===== src/rtl/tap_mult_scheduler.sv =====
// Purpose : round-robin arbiter time-sharing one mult_out tree among NUM_CH tap-delay-line channels.
// Latency : grant -> res_valid/ack after MULT_LAT+1 enabled edges; one result per MULT_LAT+1 cycles.
// Backpr. : clk_enable=0 freezes everything (ack/res_valid forced low); req is held until ack.
//
// Ports:
//   clk, reset (async active-low), clk_enable (global advance enable)
//   req[NUM_CH]          level requests, held by the channel until its ack
//   ack[NUM_CH]          one-cycle pulse to the channel whose result was captured (its shift enable)
//   sel, sel_valid       tapsum mux select of the current winner and its liveness
//   mult_filter_out      result from the shared tree, MULT_LAT cycles after sel changes
//   res_data, res_ch     captured result and the channel it belongs to
//   res_valid            one-cycle pulse qualifying res_data/res_ch
//   busy                 an operation is in flight
module tap_mult_scheduler #(
    parameter int NUM_CH   = 6,
    parameter int CH_W     = 3,
    parameter int DATA_W   = 10,
    parameter int MULT_LAT = 0
) (
    input  logic              clk,
    input  logic              reset,
    input  logic              clk_enable,
    input  logic [NUM_CH-1:0] req,
    output logic [NUM_CH-1:0] ack,
    output logic [CH_W-1:0]   sel,
    output logic              sel_valid,
    input  logic [DATA_W-1:0] mult_filter_out,
    output logic [DATA_W-1:0] res_data,
    output logic [CH_W-1:0]   res_ch,
    output logic              res_valid,
    output logic              busy
);

    typedef enum logic {IDLE = 1'b0, RUN = 1'b1} state_t;

    state_t            state, state_d;
    logic [2:0]        cnt;
    logic [CH_W-1:0]   rr_ptr;
    logic [CH_W-1:0]   winner;
    logic [NUM_CH-1:0] sel_oh;
    logic [NUM_CH-1:0] elig;
    logic              any_elig;
    logic              capture;
    logic              grant;

    assign sel_oh = NUM_CH'(1) << sel;

    // The result due this edge must count as already served, otherwise a
    // channel whose req is still up would be regranted the same slot it just got.
    // A channel seeing its ack high is likewise on its way down and ignored.
    always_comb begin
        elig = req & ~ack;
        if (state == RUN && cnt == 3'(MULT_LAT)) begin
            elig = elig & ~sel_oh;
        end
    end

    // Round-robin search starting just above the last winner, wrapping at NUM_CH-1.
    always_comb begin
        logic [CH_W-1:0] idx;
        winner   = '0;
        any_elig = 1'b0;
        idx      = '0;
        for (int i = 1; i <= NUM_CH; i++) begin
            idx = CH_W'((int'(rr_ptr) + i) % NUM_CH);
            if (!any_elig && elig[idx]) begin
                any_elig = 1'b1;
                winner   = idx;
            end
        end
    end

    // Next-state logic: nothing moves while clk_enable is low.
    always_comb begin
        state_d = state;
        capture = 1'b0;
        grant   = 1'b0;
        if (clk_enable) begin
            case (state)
                IDLE: begin
                    if (any_elig) begin
                        grant   = 1'b1;
                        state_d = RUN;
                    end
                end
                RUN: begin
                    if (cnt == 3'(MULT_LAT)) begin
                        capture = 1'b1;
                        if (any_elig) begin
                            grant = 1'b1;
                        end else begin
                            state_d = IDLE;
                        end
                    end
                end
                default: state_d = IDLE;
            endcase
        end
    end

    always_ff @(posedge clk or negedge reset) begin
        if (!reset) begin
            state <= IDLE;
        end else begin
            state <= state_d;
        end
    end

    always_ff @(posedge clk or negedge reset) begin
        if (!reset) begin
            cnt       <= '0;
            rr_ptr    <= CH_W'(NUM_CH - 1);
            sel       <= '0;
            sel_valid <= 1'b0;
            res_data  <= '0;
            res_ch    <= '0;
            res_valid <= 1'b0;
            ack       <= '0;
        end else begin
            ack       <= '0;
            res_valid <= 1'b0;
            if (capture) begin
                res_data  <= mult_filter_out;
                res_ch    <= sel;
                res_valid <= 1'b1;
                ack       <= sel_oh;
            end
            if (grant) begin
                sel       <= winner;
                sel_valid <= 1'b1;
                rr_ptr    <= winner;
                cnt       <= '0;
            end else if (capture) begin
                // Going idle: sel is left pointing at the last channel.
                sel_valid <= 1'b0;
            end else if (clk_enable && state == RUN) begin
                cnt <= cnt + 3'd1;
            end
        end
    end

    assign busy = (state == RUN);

endmodule

===== config.mk =====
export PLATFORM = asap7
export DESIGN_NAME = tap_mult_scheduler
export DESIGN_NICKNAME = d
export VERILOG_FILES = /design/src/rtl/tap_mult_scheduler.sv
export SDC_FILE = /design/constraint.sdc
export NUM_CORES = 1
export LEC_CHECK = 0
export ABC_CLOCK_PERIOD_IN_PS = 320
export BUFFER_PORTS_ARGS = -buffer_cell BUFx4_ASAP7_75t_R
export CAP_MARGIN = 20
export CELL_PAD_IN_SITES_DETAIL_PLACEMENT = 0
export CELL_PAD_IN_SITES_GLOBAL_PLACEMENT = 2
export CORE_ASPECT_RATIO = 0.75
export CORE_MARGIN = 1.5
export CORE_UTILIZATION = 30
export CORNER = BC
export DETAILED_ROUTE_END_ITERATION = 12
export GPL_ROUTABILITY_DRIVEN = 0
export HOLD_SLACK_MARGIN = 15.0
export PLACE_DENSITY = 0.8
export SETUP_SLACK_MARGIN = 15.0
export SKIP_CTS_REPAIR_TIMING = 1
export SLEW_MARGIN = 0
export SYNTH_ARGS = -nofsm -noshare
export SYNTH_HDL_FRONTEND = slang
export SYNTH_SLANG_ARGS = --single-unit

===== constraint.sdc =====
# times in ps, capacitances in fF
create_clock -name clk -period 320 [get_ports clk]
set_input_delay 16 -clock clk [delete_from_list [all_inputs] [get_ports clk]]
set_output_delay 16 -clock clk [all_outputs]
set_load 10 [all_outputs]

Word-level counts from Yosys, hierarchy flattened
Index checks and enable logic that the tools add are counted.
Cells by class
  $add $sub $neg: 7
  divide/modulo/power cells: 6
  magnitude comparators: 6
  equal/unequal tests: 1
  shift operators: 1
  mux-type cells: 41
  bitwise operators: 5
  reductions and logical operators: 16
Operators with widths (count)
  $mod A32 B4 Y32 const B: 6
  $mux W3: 9
  $lt A3 B4 Y1 const B: 6
  $mux W1: 22
  $bmux W1 S3: 6
  $add A3 B3 Y4 const B: 3
  $and A6 B6 Y6: 2
  $mux W6: 2
  $not A6 Y6: 2
  $add A3 B2 Y4 const B: 2
  $logic_and A1 B1 Y1: 7
  $shl A1 B3 Y6 const A: 1
  $logic_not A1 Y1: 5
  $add A3 B1 Y4 const B: 1
  $pmux W1 S2: 2
  $reduce_bool A2 Y1: 2
  $add A3 B1 Y3 const B: 1
  $logic_not A3 Y1: 1
  $ne A2 B1 Y1 const B: 1
  $reduce_and A2 Y1: 1
  $not A1 Y1: 1
Word-level totals
  bits in registers: 31
  input bits: 19
  output and inout port bits: 25
  logic and storage cells: 92

Depth between registers and ports, before layout
Gate-level depths: netlist (run 1).
  depth after elaboration: 28
  gate-level depth with buffers: 10
  mapped depth without buffers: 9

Least setup slack after synthesis (run 1)
Ideal clock, no wire load.
  path kind: reg2reg
  from: reg sel[0]
  to: reg rr_ptr[2]
  library setup time: 15.3 ps
  data arrival time: 292.8 ps
  required time: 304.7 ps
  slack: 12.0 ps
  stages on the path, launching flop included: 11
  buffers on the path: 1
  period minus slack after synthesis: 308.0 ps
  cell sequence: DFFASRHQNx1 BUFx3 INVx2 NAND2x1 OA211x2 OAI22x1 AOI221x1 OR5x1 OA211x2 OA221x2 AOI21x1
Between the ends
  longest elaborated chain between the ends: 26
  elaborated cells between the ends (all ways): 42
  classes of those cells: 1 x shift; 29 x mux; 2 x bitwise; 10 x reduce/logical
RTL lines
  from (decl): line 25  | output logic [CH_W-1:0] sel,
  from (signal assigned): line 129  | sel <= winner;
  $shl A1 B3 Y6 (*): line 46  | assign sel_oh = NUM_CH'(1) << sel;
  $not A6 Y6 (*): line 54  | elig = elig & ~sel_oh;
  $and A6 B6 Y6 (*): line 54
  $mux W6 (*): line 53  | if (state == RUN && cnt == 3'(MULT_LAT)) begin
  $bmux W1 S3: line 66  | if (!any_elig && elig[idx]) begin
  $mux W1 (not written as such): line 66
  $mux W1: line 66
  $logic_not A1 Y1: line 66
  [... 10 more ...]
  $mux W1: line 66
  $logic_not A1 Y1: line 66
  $logic_and A1 B1 Y1: line 66
  $mux W1: line 66
  $mux W1: line 81, 89
  $mux W1: line 87  | if (cnt == 3'(MULT_LAT)) begin
  $pmux W1 S2: line 79  | case (state)
  $mux W1: line 78  | if (clk_enable) begin
  to (signal assigned): line 112  | rr_ptr <= CH_W'(NUM_CH - 1);
  to (signal assigned): line 131  | rr_ptr <= winner;
  to (decl): line 38  | logic [CH_W-1:0] rr_ptr;
Every way passes the cells marked *; elsewhere a longest branch is shown, timed or not. The select of a mux whose other input is x is not followed.
A chain may end at the register's enable or synchronous reset.

Final worst setup path (run 1)
  from: reg sel[1]
  to: reg rr_ptr[2]
The elaborated chain is that of the path after synthesis.

==> results of run 1 <==
worst max path at each step:
stage | cells past startpoint | endpoint
CTS | 10 | sel[2]$_DFFE_PN0P_
global route | 11 | sel[2]$_DFFE_PN0P_
global placement | 10 | sel[2]$_DFFE_PN0P_
detailed placement | 10 | sel[2]$_DFFE_PN0P_
finish | 11 | rr_ptr[2]$_DFFE_PN1P_
floorplan | 9 | rr_ptr[2]$_DFFE_PN1P_
state kept, by name, indices dropped and copies added (netlist names):
register / count
res_data: 10
res_valid: 1
sel_valid: 1
cnt: 3
res_ch: 3
sel: 3
busy: 1
rr_ptr: 2
ack: 6
worst register-to-register path: stages (launching register included):
cell	delay [ps]
DFFASRHQNx1	46
BUFx6f	19
NAND2x1	8
OR5x2	44
AND2x2	22
NOR2x1	11
AOI221x1	22
BUFx3	24
OR4x2	32
OA211x2	24
OA221x2	27
AOI21x1	10
where the power goes:
part / internal (uW) / total, uW / switching [uW] / leakage (uW)
clock: 76.1 / 123 / 46.9 / 0.000805
combinational: 474 / 1130 / 654 / 0.0202
sequential: 210 / 246 / 35.5 / 0.00341
total: 760 / 1500 / 736 / 0.0244
stage by stage:
step           hold slack (ps)  std cells  power (uW)  setup slack [ps]
6_report                  17.2        424        1500              20.2
5_1_grt                   15.6        424        1540              15.5
4_1_cts                  -13.9        405        1480              16.7
3_5_place_dp              27.4        397        1350              18.8
3_3_place_gp              26.9        397        1360              21.6
2_1_floorplan            -9.79        286        1160              17.0
Yosys cell counts, types with 2 or more instances:
| cell type | n | area (um2) |
|---|---|---|
| BUFx6f | 4 | 0.583 |
| AO22x1 | 3 | 0.394 |
| AOI21x1 | 6 | 0.700 |
| OR4x2 | 4 | 0.467 |
| NOR2x1 | 7 | 0.612 |
| OAI21x1 | 9 | 1.05 |
| DFFASRHQNx1 | 30 | 11.4 |
| AND4x1 | 3 | 0.306 |
| AND2x2 | 21 | 1.84 |
| AO221x1 | 2 | 0.292 |
| AOI22x1 | 3 | 0.437 |
| OR4x1 | 2 | 0.204 |
| NAND2x1 | 16 | 1.40 |
| BUFx3 | 2 | 0.175 |
| XOR2x2 | 2 | 0.321 |
| OR3x2 | 4 | 0.408 |
| OR2x2 | 3 | 0.262 |
| NOR3x1 | 2 | 0.321 |
| AOI221x1 | 3 | 0.612 |
| BUFx2 | 8 | 0.583 |
| OA21x2 | 10 | 1.02 |
| AND3x1 | 16 | 1.40 |
| AO21x1 | 19 | 1.66 |
| OAI22x1 | 2 | 0.292 |
| XNOR2x2 | 2 | 0.321 |
| OA211x2 | 7 | 0.816 |
| OA221x2 | 2 | 0.467 |
| INVx1 | 32 | 1.40 |
| BUFx4 | 3 | 0.306 |
| AND5x1 | 3 | 0.350 |
| AO32x1 | 2 | 0.233 |
| OR3x1 | 3 | 0.262 |
| OA31x2 | 4 | 0.875 |
| OR5x1 | 7 | 0.816 |
layout make-up:
class / instances / area [um2] / area share, %
well taps: 66 / 1.92 / 4.37
repair buffers: 81 / 7.52 / 17.1
multi-input cells: 176 / 19.4 / 44.1
flip-flops and latches: 30 / 11.4 / 25.8
tie cells: 30 / 1.31 / 2.98
inverters: 33 / 1.49 / 3.38
clock buffers: 8 / 0.991 / 2.25
kinds of logic after synthesis:
group           count (synthesis)
compound gates                 73
xor+xnor                        4
buf+inv                        50
flops                          30
other cells                     1
simple gates                   99
metal layers:
layer / share of wire (%) / GRT usage (%)
M3: 44 / 9.53
M5: 4.9 / 1.52
M2: 41 / 13.4
M6: 0 / 0
M4: 10 / 1.26
M7: 0 / 0
==> impl_results.html, run 1 <==
<table>
<tr><th>Metric</th><th>Value</th></tr>
<tr><th colspan="2">Global route</th></tr>
<tr><td>GRT Total Usage</td><td>5.26%</td></tr>
<tr><td>Maximum number of pins on one net before global-route repair</td><td>31</td></tr>
<tr><td>Aggregate global routing overflow</td><td>0</td></tr>
<tr><td>Via count of the first global-routing pass</td><td>roughly 2500</td></tr>
<tr><td>First-pass GRT wire length</td><td>~1300 um</td></tr>
<tr><th colspan="2">Logic synthesis</th></tr>
<tr><td>Synthesized-area fraction occupied by xor and xnor cells</td><td>1.89%</td></tr>
<tr><td>Share of synthesized registers carrying an async set or reset</td><td>100%</td></tr>
<tr><td>Ys Warns</td><td>1</td></tr>
<tr><td>Area fraction in compound gates after synthesis</td><td>between 20% and 30%</td></tr>
<tr><td>Average footprint of a synthesized cell</td><td>between 0.1 and 0.15 um2</td></tr>
<tr><td>Flip-flop and latch count after synthesis</td><td>30</td></tr>
<tr><td>Sequential fraction of the synthesis area</td><td>around a third</td></tr>
<tr><td>Share of synthesized cell area in full adder, half adder and majority cells</td><td>0%</td></tr>
<tr><td>Gate count after technology mapping</td><td>about 260</td></tr>
<tr><td>Synth unique cells</td><td>45</td></tr>
<tr><td>Simple-gate share of the synthesized area</td><td>between 20% and 30%</td></tr>
<tr><td>Top_reg_cell synth</td><td>DFFASRHQNx1</td></tr>
<tr><td>Combinational family with the most area after synthesis</td><td>simple AND/OR/NAND/NOR gates</td></tr>
<tr><td>Mapped Area</td><td>~34 um2</td></tr>
<tr><th colspan="2">Worst setup path</th></tr>
<tr><td>Crit Path Max Fanout</td><td>11</td></tr>
<tr><td>Path type of the worst setup path</td><td>reg2reg</td></tr>
<tr><td>Delay contributed by the slowest stage of the critical path</td><td>46 ps</td></tr>
<tr><td>Critical R2R Capture</td><td>rr_ptr[2]$_DFFE_PN1P_</td></tr>
<tr><td>Worst r2r src</td><td>sel[1]$_DFFE_PN0P_</td></tr>
<tr><td>Data required time at the worst endpoint</td><td>about 350 ps</td></tr>
<tr><td>Endpoint arrival time on the critical path</td><td>roughly 330 ps</td></tr>
<tr><td>Master of the slowest instance on the critical path</td><td>DFFASRHQNx1</td></tr>
<tr><td>Top Family by Delay on Critical Path</td><td>simple AND/OR/NAND/NOR gates</td></tr>
<tr><td>Startpoint type of the worst setup path</td><td>register</td></tr>
<tr><td>Buf/Inv on CP</td><td>2</td></tr>
<tr><td>R2R cell count</td><td>11</td></tr>
<tr><td>Cell-by-cell listing of the critical path</td><td>BUFx6f -&gt; NAND2x1 -&gt; OR5x2 -&gt; AND2x2 -&gt; NOR2x1 -&gt; AOI221x1 -&gt; BUFx3 -&gt; OR4x2 -&gt; OA211x2 -&gt; OA221x2 -&gt; AOI21x1</td></tr>
<tr><td>R2r setup slk</td><td>about 20 ps</td></tr>
<tr><td>CP Capture Type</td><td>register</td></tr>
<tr><td>Start point of the critical path</td><td>sel[1]$_DFFE_PN0P_</td></tr>
<tr><th colspan="2">Floorplan</th></tr>
<tr><td>Die width</td><td>~15 um</td></tr>
<tr><td>Count of pins on the block boundary</td><td>44</td></tr>
<tr><td>Total core area</td><td>109 um2</td></tr>
<tr><td>Die footprint</td><td>about 190 um2</td></tr>
<tr><td>Number of placement rows</td><td>33</td></tr>
<tr><td>Vertical extent of the die</td><td>roughly 12 um</td></tr>
<tr><td>Starting density of the core</td><td>between 30 and 40%</td></tr>
<tr><th colspan="2">Final layout</th></tr>
<tr><td>Fraction of layout cells with a size suffix above 1</td><td>44.1%</td></tr>
<tr><td>Most common cell after layout, fill and taps aside</td><td>BUFx4</td></tr>
<tr><td>Post-route cell area</td><td>44.0 um2</td></tr>
<tr><td>Most used cells in the layout excluding fill and tap cells</td><td>BUFx4, INVx1, DFFASRHQNx1, TIEHIx1, AND2x2</td></tr>
<tr><td>Area growth syn-to-layout</td><td>29.7%</td></tr>
<tr><td>Fillers</td><td>around 580</td></tr>
<tr><td>Final-stage net count</td><td>roughly 380</td></tr>
<tr><td>Post-Route Utilization</td><td>40.3%</td></tr>
<tr><td>N_diodes</td><td>0</td></tr>
<tr><th colspan="2">Timing</th></tr>
<tr><td>Clock skew</td><td>roughly 2.4 ps</td></tr>
<tr><td>Post-Route Setup TNS</td><td>0 ps</td></tr>
<tr><td>Worst Max-Slew Pin Slew</td><td>about 97 ps</td></tr>
<tr><td>Max Freq</td><td>between 3000 and 4000 MHz</td></tr>
<tr><td>Unrepaired setup endpoints after global routing</td><td>no</td></tr>
<tr><td>Setup violators final</td><td>0</td></tr>
<tr><td>Max-slew headroom</td><td>69.8%</td></tr>
<tr><td>Tmin final</td><td>around 300 ps</td></tr>
<tr><td>Hold violation count in the final report</td><td>0</td></tr>
<tr><td>Post-route clock period utilization</td><td>a little over nine tenths</td></tr>
<tr><td>Final Max Tran Viols</td><td>0</td></tr>
<tr><th colspan="2">Status</th></tr>
<tr><td>Outcome</td><td>finished clean</td></tr>
<tr><th colspan="2">Hold path</th></tr>
<tr><td>Start point of the worst min-delay path</td><td>mult_filter_out[9]</td></tr>
<tr><td>Hold WC Path Type</td><td>in2reg</td></tr>
<tr><td>Hold path depth</td><td>4</td></tr>
<tr><td>Worst hold endpoint</td><td>res_data[9]$_DFFE_PN0P_</td></tr>
<tr><th colspan="2">Routing</th></tr>
<tr><td>Vias per Instance</td><td>6.76</td></tr>
<tr><td>Routed wl M4</td><td>slightly above 80 um</td></tr>
<tr><td>M2 Routed Length</td><td>around 340 um</td></tr>
<tr><td>Post-DRT Antenna Nets</td><td>0</td></tr>
<tr><td>Overall routed net length</td><td>821 um</td></tr>
<tr><td>Number of violations reported at the end of detailed-routing iteration 0</td><td>69</td></tr>
<tr><td>Number of iterations in the first detailed-routing pass</td><td>4</td></tr>
<tr><td>Routed wire length per instance</td><td>1.94 um</td></tr>
<tr><td>Drc violations</td><td>0</td></tr>
<tr><td>Detailed-route via count</td><td>2867</td></tr>
<tr><td>Wire length on M3</td><td>361 um</td></tr>
<tr><th colspan="2">CTS</th></tr>
<tr><td>TritonCTS clock tree</td><td>built</td></tr>
<tr><td>Worst-Skew Late Latency</td><td>between 30 and 40 ps</td></tr>
<tr><td>TritonCTS Sinks</td><td>30</td></tr>
<tr><td>Root buffer selected by CTS</td><td>BUFx4</td></tr>
<tr><td>H-tree levels</td><td>2</td></tr>
<tr><td>Clock edge transition at the registers on the reported setup and hold paths</td><td>15 ps</td></tr>
<tr><td>Number of buffers added by the clock tree synthesis step</td><td>5</td></tr>
<tr><td>Buffer depth of the longest clock path</td><td>2</td></tr>
<tr><th colspan="2">Flow run</th></tr>
<tr><td>Max-cap violation count</td><td>0</td></tr>
<tr><th colspan="2">Power</th></tr>
<tr><td>Power density of the placed cells</td><td>~34000 mW/mm2</td></tr>
<tr><td>VDD IR max</td><td>5140 uV</td></tr>
<tr><td>Static Leakage</td><td>between 0.02 and 0.025 uW</td></tr>
<tr><th colspan="2">Placed design</th></tr>
<tr><td>Standard cell area after detailed placement</td><td>around 42 um2</td></tr>
<tr><td>Post-detail-place hpwl</td><td>660 um</td></tr>
<tr><td>Number of port buffers</td><td>43</td></tr>
</table>
No activity file was read; power rests on OpenSTA's default activity.
==> run 2: changes to the inputs <==
==> constraint.sdc (replaced) <==
# times in ps, capacitances in fF
create_clock -name clk -period 320 [get_ports clk]
set_input_delay 32 -clock clk [delete_from_list [all_inputs] [get_ports clk]]
set_output_delay 32 -clock clk [all_outputs]
set_load 10 [all_outputs]
==> impl_results.html, run 2 (synthesis gave the netlist of run 1 again) <==
<table>
<tr><th>Metric</th><th>Value</th></tr>
<tr><th colspan="2">Routing</th></tr>
<tr><td>Post-DRT Antenna Nets</td><td>0</td></tr>
<tr><td>Overall routed net length</td><td>about 820 um</td></tr>
<tr><td>Number of violations reported at the end of detailed-routing iteration 0</td><td>29</td></tr>
<tr><td>Detailed-route via count</td><td>~2800</td></tr>
<tr><td>Routed wl M4</td><td>around 79 um</td></tr>
<tr><td>Number of iterations in the first detailed-routing pass</td><td>3</td></tr>
<tr><td>Drc violations</td><td>0</td></tr>
<tr><td>Vias per Instance</td><td>~6.8</td></tr>
<tr><td>Routed wire length per instance</td><td>approximately 2 um</td></tr>
<tr><td>Wire length on M3</td><td>between 300 and 400 um</td></tr>
<tr><td>M2 Routed Length</td><td>341 um</td></tr>
<tr><td>Top layer used by detailed routing</td><td>M5</td></tr>
<tr><th colspan="2">Floorplan</th></tr>
<tr><td>Number of placement rows</td><td>33</td></tr>
<tr><td>Vertical extent of the die</td><td>between 10 and 15 um</td></tr>
<tr><td>Die width</td><td>roughly 15 um</td></tr>
<tr><td>Die footprint</td><td>187 um2</td></tr>
<tr><td>Total core area</td><td>109 um2</td></tr>
<tr><td>Starting density of the core</td><td>31.1%</td></tr>
<tr><td>Count of pins on the block boundary</td><td>44</td></tr>
<tr><th colspan="2">Final layout</th></tr>
<tr><td>Count of placed standard cells in the final layout, fillers left out</td><td>between 400 and 500</td></tr>
<tr><td>Post-route cell area</td><td>~43 um2</td></tr>
<tr><td>Flip-flop count of the largest register, all copies and words added</td><td>10</td></tr>
<tr><td>Fraction of layout cells with a size suffix above 1</td><td>42.4%</td></tr>
<tr><td>Largest registers ranked by flip-flop count</td><td>res_data x10, ack x6</td></tr>
<tr><td>N_diodes</td><td>0</td></tr>
<tr><td>Final-stage net count</td><td>between 300 and 400</td></tr>
<tr><td>Largest register by flop count</td><td>res_data</td></tr>
<tr><td>Most used cells in the layout excluding fill and tap cells</td><td>BUFx4, INVx1, DFFASRHQNx1, TIEHIx1, AND2x2</td></tr>
<tr><td>Most common cell after layout, fill and taps aside</td><td>BUFx4</td></tr>
<tr><td>Area growth syn-to-layout</td><td>27.4%</td></tr>
<tr><th colspan="2">Timing</th></tr>
<tr><td>Clock skew</td><td>2.46 ps</td></tr>
<tr><td>Max-slew headroom</td><td>85.7%</td></tr>
<tr><td>Tmin final</td><td>about 300 ps</td></tr>
<tr><td>Setup violators final</td><td>0</td></tr>
<tr><td>Post-route clock period utilization</td><td>a little over nine tenths</td></tr>
<tr><td>Unrepaired setup endpoints after global routing</td><td>no</td></tr>
<tr><td>Worst Max-Slew Pin Slew</td><td>around 46 ps</td></tr>
<tr><td>Final Max Tran Viols</td><td>0</td></tr>
<tr><td>Hold WS</td><td>around 21 ps</td></tr>
<tr><td>Post-Route Setup TNS</td><td>0 ps</td></tr>
<tr><td>Max Freq</td><td>about 3300 MHz</td></tr>
<tr><td>Hold violation count in the final report</td><td>0</td></tr>
<tr><th colspan="2">Hold path</th></tr>
<tr><td>Hold WC Path Type</td><td>in2async</td></tr>
<tr><th colspan="2">Global route</th></tr>
<tr><td>Aggregate global routing overflow</td><td>0</td></tr>
<tr><td>Via count of the first global-routing pass</td><td>between 2000 and 2500</td></tr>
<tr><td>First-pass GRT wire length</td><td>1270 um</td></tr>
<tr><td>Maximum number of pins on one net before global-route repair</td><td>31</td></tr>
<tr><td>GRT Total Usage</td><td>under 10%</td></tr>
<tr><th colspan="2">CTS</th></tr>
<tr><td>Clock edge transition at the registers on the reported setup and hold paths</td><td>~15 ps</td></tr>
<tr><td>TritonCTS clock tree</td><td>built</td></tr>
<tr><td>Buffer depth of the longest clock path</td><td>2</td></tr>
<tr><td>TritonCTS Sinks</td><td>30</td></tr>
<tr><td>Worst-Skew Late Latency</td><td>between 40 and 50 ps</td></tr>
<tr><td>Root buffer selected by CTS</td><td>BUFx4</td></tr>
<tr><td>Number of buffers added by the clock tree synthesis step</td><td>5</td></tr>
<tr><td>H-tree levels</td><td>2</td></tr>
<tr><th colspan="2">Power</th></tr>
<tr><td>Switching Fraction</td><td>49.2%</td></tr>
<tr><td>Static Leakage</td><td>between 0.02 and 0.025 uW</td></tr>
<tr><td>Sequential fraction of design power</td><td>roughly 17%</td></tr>
<tr><td>Internal</td><td>between 700 and 800 uW</td></tr>
<tr><td>Relative contribution of the clock network to total power</td><td>under 10%</td></tr>
<tr><td>Net switching power</td><td>about 730 uW</td></tr>
<tr><td>Part of the power in combinational logic</td><td>~75%</td></tr>
<tr><td>VDD IR max</td><td>4980 uV</td></tr>
<tr><td>Power density of the placed cells</td><td>34500 mW/mm2</td></tr>
<tr><td>Final Total Pwr</td><td>between 1000 and 1500 uW</td></tr>
<tr><th colspan="2">Worst setup path</th></tr>
<tr><td>Startpoint type of the worst setup path</td><td>register</td></tr>
<tr><td>Worst r2r src</td><td>sel[1]$_DFFE_PN0P_</td></tr>
<tr><td>Endpoint arrival time on the critical path</td><td>328 ps</td></tr>
<tr><td>R2R cell count</td><td>11</td></tr>
<tr><td>Critical path destination</td><td>rr_ptr[2]$_DFFE_PN1P_</td></tr>
<tr><td>Path type of the worst setup path</td><td>reg2reg</td></tr>
<tr><td>Start point of the critical path</td><td>sel[1]$_DFFE_PN0P_</td></tr>
<tr><td>Critical R2R Capture</td><td>rr_ptr[2]$_DFFE_PN1P_</td></tr>
<tr><td>R2r setup slk</td><td>roughly 20 ps</td></tr>
<tr><td>CP Capture Type</td><td>register</td></tr>
<tr><td>Crit Path Max Fanout</td><td>11</td></tr>
<tr><td>Data required time at the worst endpoint</td><td>around 350 ps</td></tr>
<tr><th colspan="2">Status</th></tr>
<tr><td>Outcome</td><td>finished clean</td></tr>
<tr><th colspan="2">Flow run</th></tr>
<tr><td>Max-cap violation count</td><td>0</td></tr>
<tr><th colspan="2">Placed design</th></tr>
<tr><td>Number of port buffers</td><td>43</td></tr>
<tr><td>Standard cell area after detailed placement</td><td>between 40 and 50 um2</td></tr>
<tr><td>Number of placed instances with taps included</td><td>just under 400</td></tr>
<tr><td>Post-detail-place hpwl</td><td>~660 um</td></tr>
</table>
## run 2: cell count changes in the layout (fill, tap and decap cells not counted), sizes merged
cell,previous run,this run
BUF,89,78
## run 2: worst max-delay path: stages, from the launching register on
cell,delay [ps]
DFFASRHQNx1,46
BUFx6f,19
NAND2x1,7
OR5x2,44
AND2x2,21
NOR2x1,11
AOI221x1,22
BUFx3,23
OR4x2,31
OA211x2,23
OA221x2,27
AOI21x1,10
## run 2: routing by layer
metal	GRT usage [%]	vias up
M1	-	1060
M2	13.4	1505
M3	9.53	186
M4	1.26	39
M5	1.52	0
M6	0	0
M7	0	-
## run 2: power by group through the flow
stage | Clock [uW] | Sequential [uW] | Combinational (uW)
after floorplan | 0 | 237 | 918
after global placement | 0 | 248 | 1110
after detailed placement | 0 | 249 | 1110
after CTS | 125 | 246 | 1110
after global routing | 130 | 249 | 1160
final | 123 | 246 | 1120
## run 2: worst min path at each step
stage,end,cells past startpoint
global placement,res_ch[1]$_DFFE_PN0P_,1
detailed placement,res_ch[1]$_DFFE_PN0P_,1
CTS,res_data[6]$_DFFE_PN0P_,1
finish,res_data[9]$_DFFE_PN0P_,3
global route,res_data[9]$_DFFE_PN0P_,3
floorplan,rr_ptr[0]$_DFFE_PN1P_,0
## run 2: cell type report
| type | count | area (um2) |
|---|---|---|
| clock buffers | 8 | 0.991 |
| fillers | 574 | 66.0 |
| inverters | 33 | 1.49 |
| multi-input cells | 176 | 19.4 |
| flip-flops and latches | 30 | 11.4 |
| well taps | 66 | 1.92 |
| tie cells | 30 | 1.31 |
| repair buffers | 70 | 6.72 |
## run 2: stage by stage
| step | util, % | setup slack [ps] |
|---|---|---|
| 2_1_floorplan | - | 17.0 |
| 3_3_place_gp | 38.1 | 21.6 |
| 3_5_place_dp | 38.1 | 18.8 |
| 4_1_cts | 39.0 | 16.7 |
| 5_1_grt | 39.6 | 15.5 |
| 6_report | 39.6 | 20.2 |
==> run 3: changes to the inputs <==
--- a/config.mk
+++ b/config.mk
@@ -5,6 +5,7 @@
 export SDC_FILE = /design/constraint.sdc
 export NUM_CORES = 1
 export LEC_CHECK = 0
+export ABC_AREA = 1
 export ABC_CLOCK_PERIOD_IN_PS = 320
 export BUFFER_PORTS_ARGS = -buffer_cell BUFx4_ASAP7_75t_R
 export CAP_MARGIN = 20
==> impl_results.html, run 3 <==
<table>
<tr><th>Metric</th><th>Value</th></tr>
<tr><th colspan="2">Floorplan</th></tr>
<tr><td>Vertical extent of the die</td><td>12.4 um</td></tr>
<tr><td>Starting density of the core</td><td>a little under a third</td></tr>
<tr><td>Total core area</td><td>~110 um2</td></tr>
<tr><td>Number of placement rows</td><td>34</td></tr>
<tr><td>Die footprint</td><td>192 um2</td></tr>
<tr><td>Count of pins on the block boundary</td><td>44</td></tr>
<tr><td>Die width</td><td>roughly 16 um</td></tr>
<tr><th colspan="2">Worst setup path</th></tr>
<tr><td>Endpoint arrival time on the critical path</td><td>between 300 and 400 ps</td></tr>
<tr><td>Critical R2R Capture</td><td>cnt[2]$_DFFE_PN0P_</td></tr>
<tr><td>Worst r2r src</td><td>sel[2]$_DFFE_PN0P_</td></tr>
<tr><td>Start point of the critical path</td><td>sel[2]$_DFFE_PN0P_</td></tr>
<tr><td>Crit Path Max Fanout</td><td>7</td></tr>
<tr><td>R2R cell count</td><td>13</td></tr>
<tr><td>Path type of the worst setup path</td><td>reg2reg</td></tr>
<tr><td>CP Capture Type</td><td>register</td></tr>
<tr><td>Critical path destination</td><td>cnt[2]$_DFFE_PN0P_</td></tr>
<tr><td>Data required time at the worst endpoint</td><td>between 300 and 400 ps</td></tr>
<tr><td>R2r setup slk</td><td>around 22 ps</td></tr>
<tr><td>Startpoint type of the worst setup path</td><td>register</td></tr>
<tr><th colspan="2">Logic synthesis</th></tr>
<tr><td>Mapped Area</td><td>35.2 um2</td></tr>
<tr><td>Cell with the most instances after synthesis</td><td>INVx1</td></tr>
<tr><td>Leading cell types by count after synthesis</td><td>INVx1, NAND2x1, DFFASRHQNx1</td></tr>
<tr><td>Top-area cell type share of the netlist area</td><td>around 32%</td></tr>
<tr><td>Ys Warns</td><td>1</td></tr>
<tr><td>Average footprint of a synthesized cell</td><td>between 0.1 and 0.15 um2</td></tr>
<tr><td>Gate count after technology mapping</td><td>around 280</td></tr>
<tr><td>Largest cells by area after synthesis</td><td>DFFASRHQNx1, NAND2x1, AOI21x1, OAI21x1, AND3x1</td></tr>
<tr><td>Share of synthesized registers carrying an async set or reset</td><td>between 90% and 100%</td></tr>
<tr><td>Top_reg_cell synth</td><td>DFFASRHQNx1</td></tr>
<tr><td>Area leader, netlist</td><td>DFFASRHQNx1</td></tr>
<tr><td>Synth unique cells</td><td>31</td></tr>
<tr><td>Flip-flop and latch count after synthesis</td><td>30</td></tr>
<tr><td>Sequential fraction of the synthesis area</td><td>roughly 32%</td></tr>
<tr><th colspan="2">Final layout</th></tr>
<tr><td>Largest register by flop count</td><td>res_data</td></tr>
<tr><td>Final-stage net count</td><td>a little under 400</td></tr>
<tr><td>Area growth syn-to-layout</td><td>26.9%</td></tr>
<tr><td>Post-route cell area</td><td>roughly 45 um2</td></tr>
<tr><td>Fraction of layout cells with a size suffix above 1</td><td>approximately 29%</td></tr>
<tr><td>Largest registers ranked by flip-flop count</td><td>res_data x10, ack x6</td></tr>
<tr><td>N_diodes</td><td>0</td></tr>
<tr><td>Flip-flop count of the largest register, all copies and words added</td><td>10</td></tr>
<tr><td>Most used cells in the layout excluding fill and tap cells</td><td>BUFx4, INVx1, NAND2x1</td></tr>
<tr><td>Fillers</td><td>slightly below 600</td></tr>
<tr><td>Most common cell after layout, fill and taps aside</td><td>BUFx4</td></tr>
<tr><th colspan="2">Power</th></tr>
<tr><td>Final Total Pwr</td><td>about 1400 uW</td></tr>
<tr><td>Switching Fraction</td><td>between 50% and 60%</td></tr>
<tr><td>Net switching power</td><td>between 800 and 900 uW</td></tr>
<tr><td>Power density of the placed cells</td><td>around 32000 mW/mm2</td></tr>
<tr><td>Static Leakage</td><td>0.0230 uW</td></tr>
<tr><td>VDD IR max</td><td>approximately 5300 uV</td></tr>
<tr><td>Part of the power in combinational logic</td><td>between 70 and 80%</td></tr>
<tr><td>Sequential fraction of design power</td><td>approximately 17%</td></tr>
<tr><td>Internal</td><td>approximately 640 uW</td></tr>
<tr><td>Relative contribution of the clock network to total power</td><td>just under 7%</td></tr>
<tr><th colspan="2">Global route</th></tr>
<tr><td>Maximum number of pins on one net before global-route repair</td><td>31</td></tr>
<tr><td>First-pass GRT wire length</td><td>~1200 um</td></tr>
<tr><td>M2 capacity usage during global routing</td><td>12.6%</td></tr>
<tr><td>Routing usage on M3</td><td>8.24%</td></tr>
<tr><td>M4 usage</td><td>under 10%</td></tr>
<tr><td>GRT Total Usage</td><td>under 10%</td></tr>
<tr><td>Aggregate global routing overflow</td><td>0</td></tr>
<tr><td>Global route hottest layer</td><td>M2</td></tr>
<tr><td>Via count of the first global-routing pass</td><td>approximately 2400</td></tr>
<tr><th colspan="2">CTS</th></tr>
<tr><td>Buffer depth of the longest clock path</td><td>2</td></tr>
<tr><td>Worst-Skew Late Latency</td><td>40 ps</td></tr>
<tr><td>H-tree levels</td><td>2</td></tr>
<tr><td>TritonCTS Sinks</td><td>30</td></tr>
<tr><td>Clock edge transition at the registers on the reported setup and hold paths</td><td>~14 ps</td></tr>
<tr><td>Number of buffers added by the clock tree synthesis step</td><td>5</td></tr>
<tr><td>Root buffer selected by CTS</td><td>BUFx4</td></tr>
<tr><td>TritonCTS clock tree</td><td>built</td></tr>
<tr><th colspan="2">Placed design</th></tr>
<tr><td>Number of port buffers</td><td>43</td></tr>
<tr><td>Post-detail-place hpwl</td><td>~620 um</td></tr>
<tr><td>Standard cell area after detailed placement</td><td>~43 um2</td></tr>
<tr><th colspan="2">Routing</th></tr>
<tr><td>Number of iterations in the first detailed-routing pass</td><td>3</td></tr>
<tr><td>Drc violations</td><td>0</td></tr>
<tr><td>Post-DRT Antenna Nets</td><td>0</td></tr>
<tr><td>Detailed-route via count</td><td>about 2600</td></tr>
<tr><td>Vias per Instance</td><td>6.04</td></tr>
<tr><td>Routed wire length per instance</td><td>between 1.5 and 2 um</td></tr>
<tr><td>Overall routed net length</td><td>between 700 and 800 um</td></tr>
<tr><td>Number of violations reported at the end of detailed-routing iteration 0</td><td>53</td></tr>
<tr><th colspan="2">Timing</th></tr>
<tr><td>Tmin final</td><td>slightly below 300 ps</td></tr>
<tr><td>Clock skew</td><td>1.89 ps</td></tr>
<tr><td>Setup violators final</td><td>0</td></tr>
<tr><td>Hold violation count in the final report</td><td>0</td></tr>
<tr><td>Max Freq</td><td>about 3400 MHz</td></tr>
<tr><td>Unrepaired setup endpoints after global routing</td><td>yes</td></tr>
<tr><td>Max-slew headroom</td><td>76.2%</td></tr>
<tr><td>Post-Route Setup TNS</td><td>0 ps</td></tr>
<tr><td>Post-route clock period utilization</td><td>93.0%</td></tr>
<tr><td>Worst Max-Slew Pin Slew</td><td>about 76 ps</td></tr>
<tr><td>Final Max Tran Viols</td><td>0</td></tr>
<tr><th colspan="2">Status</th></tr>
<tr><td>Outcome</td><td>finished clean</td></tr>
<tr><th colspan="2">Flow run</th></tr>
<tr><td>Max-cap violation count</td><td>0</td></tr>
<tr><th colspan="2">Hold path</th></tr>
<tr><td>Hold WC Path Type</td><td>in2reg</td></tr>
</table>
-- run 3: cell types whose count changed after synthesis, moves of 5 or more --
cell	delta
OAI21x1	+15
NAND3x1	+6
OR5x1	-7
OA21x2	-7
AND3x1	+10
INVx2	+5
NAND2x1	+21
AND2x2	-19
NOR2x1	+12
OA211x2	-7
INVx1	+8
AOI21x1	+19
-- run 3: layout make-up --
| class | count | area (um2) | share of cell area, % |
|---|---|---|---|
| Tie cell | 30 | 1.31 | 2.93 |
| Clock buffer | 6 | 0.685 | 1.53 |
| Timing Repair Buffer | 70 | 6.77 | 15.1 |
| Tap cell | 68 | 1.98 | 4.43 |
| Inverter | 47 | 2.19 | 4.89 |
| Multi-Input combinational cell | 184 | 20.4 | 45.6 |
| Sequential cell | 30 | 11.4 | 25.4 |
-- run 3: metal layers --
metal | part of all wire, % | routed length [um]
M3 | 43 | 332
M6 | 0 | 0
M7 | 0 | 0
M4 | 6.5 | 50
M5 | 5.3 | 41
M2 | 45 | 347
-- run 3: worst max-delay path, cell delays in order (launching register included) --
cell and delay [ps]:
DFFASRHQNx1 61, INVx2 25, AND3x1 27, AOI21x1 14
NAND2x1 19, INVx1 13, OA21x2 22, NOR3x2 15
INVx4 10, NOR3x1 15, AND2x4 20, AOI21x1 12
BUFx6f 16, OAI21x1 8
-- run 3: kinds of logic (layout without fill, tap and decap cells) --
logic type / after synthesis / in the layout / share of synthesized area (%)
adders and majority gates: 1 / 1 / 0.373
AOI/OAI and AO/OA: 70 / 70 / 22.1
buffers and inverters: 60 / 123 / 10.2
xor gates and xnor gates: 1 / 1 / 0.455
DFF: 30 / 30 / 32.3
other: 1 / 30 / 0.124
and+or+nand+nor: 112 / 112 / 34.5
-- run 3: power groups by stage --
stage,Combinational [uW],Clock [uW],Sequential (uW)
floorplan,899,0,230
global placement,1050,0,243
detailed placement,1050,0,243
CTS,1050,98.8,240
global route,1150,105,243
finish,1100,97.3,240
-- run 3: worst min-delay path by stage --
| stage | start | endpoint | depth (start not counted) |
|---|---|---|---|
| global placement | reset | res_data[8]$_DFFE_PN0P_ | 1 |
| floorplan | reset | rr_ptr[0]$_DFFE_PN1P_ | 0 |
| finish | mult_filter_out[9] | res_data[9]$_DFFE_PN0P_ | 3 |
| CTS | reset | res_data[8]$_DFFE_PN0P_ | 1 |
| global route | mult_filter_out[5] | res_data[5]$_DFFE_PN0P_ | 3 |
| detailed placement | reset | res_data[8]$_DFFE_PN0P_ | 1 |
-- run 3: stage by stage --
stage          utilization (%)  instances  worst slack [ps]  hold slack (ps)
6_report                  39.1        435              22.4             18.5
2_1_floorplan                -        304              27.2             6.21
4_1_cts                   37.9        422              13.9            0.371
3_5_place_dp              37.3        416              16.6             43.0
5_1_grt                   39.1        435              12.4             16.7
3_3_place_gp              37.3        416              21.8             42.7
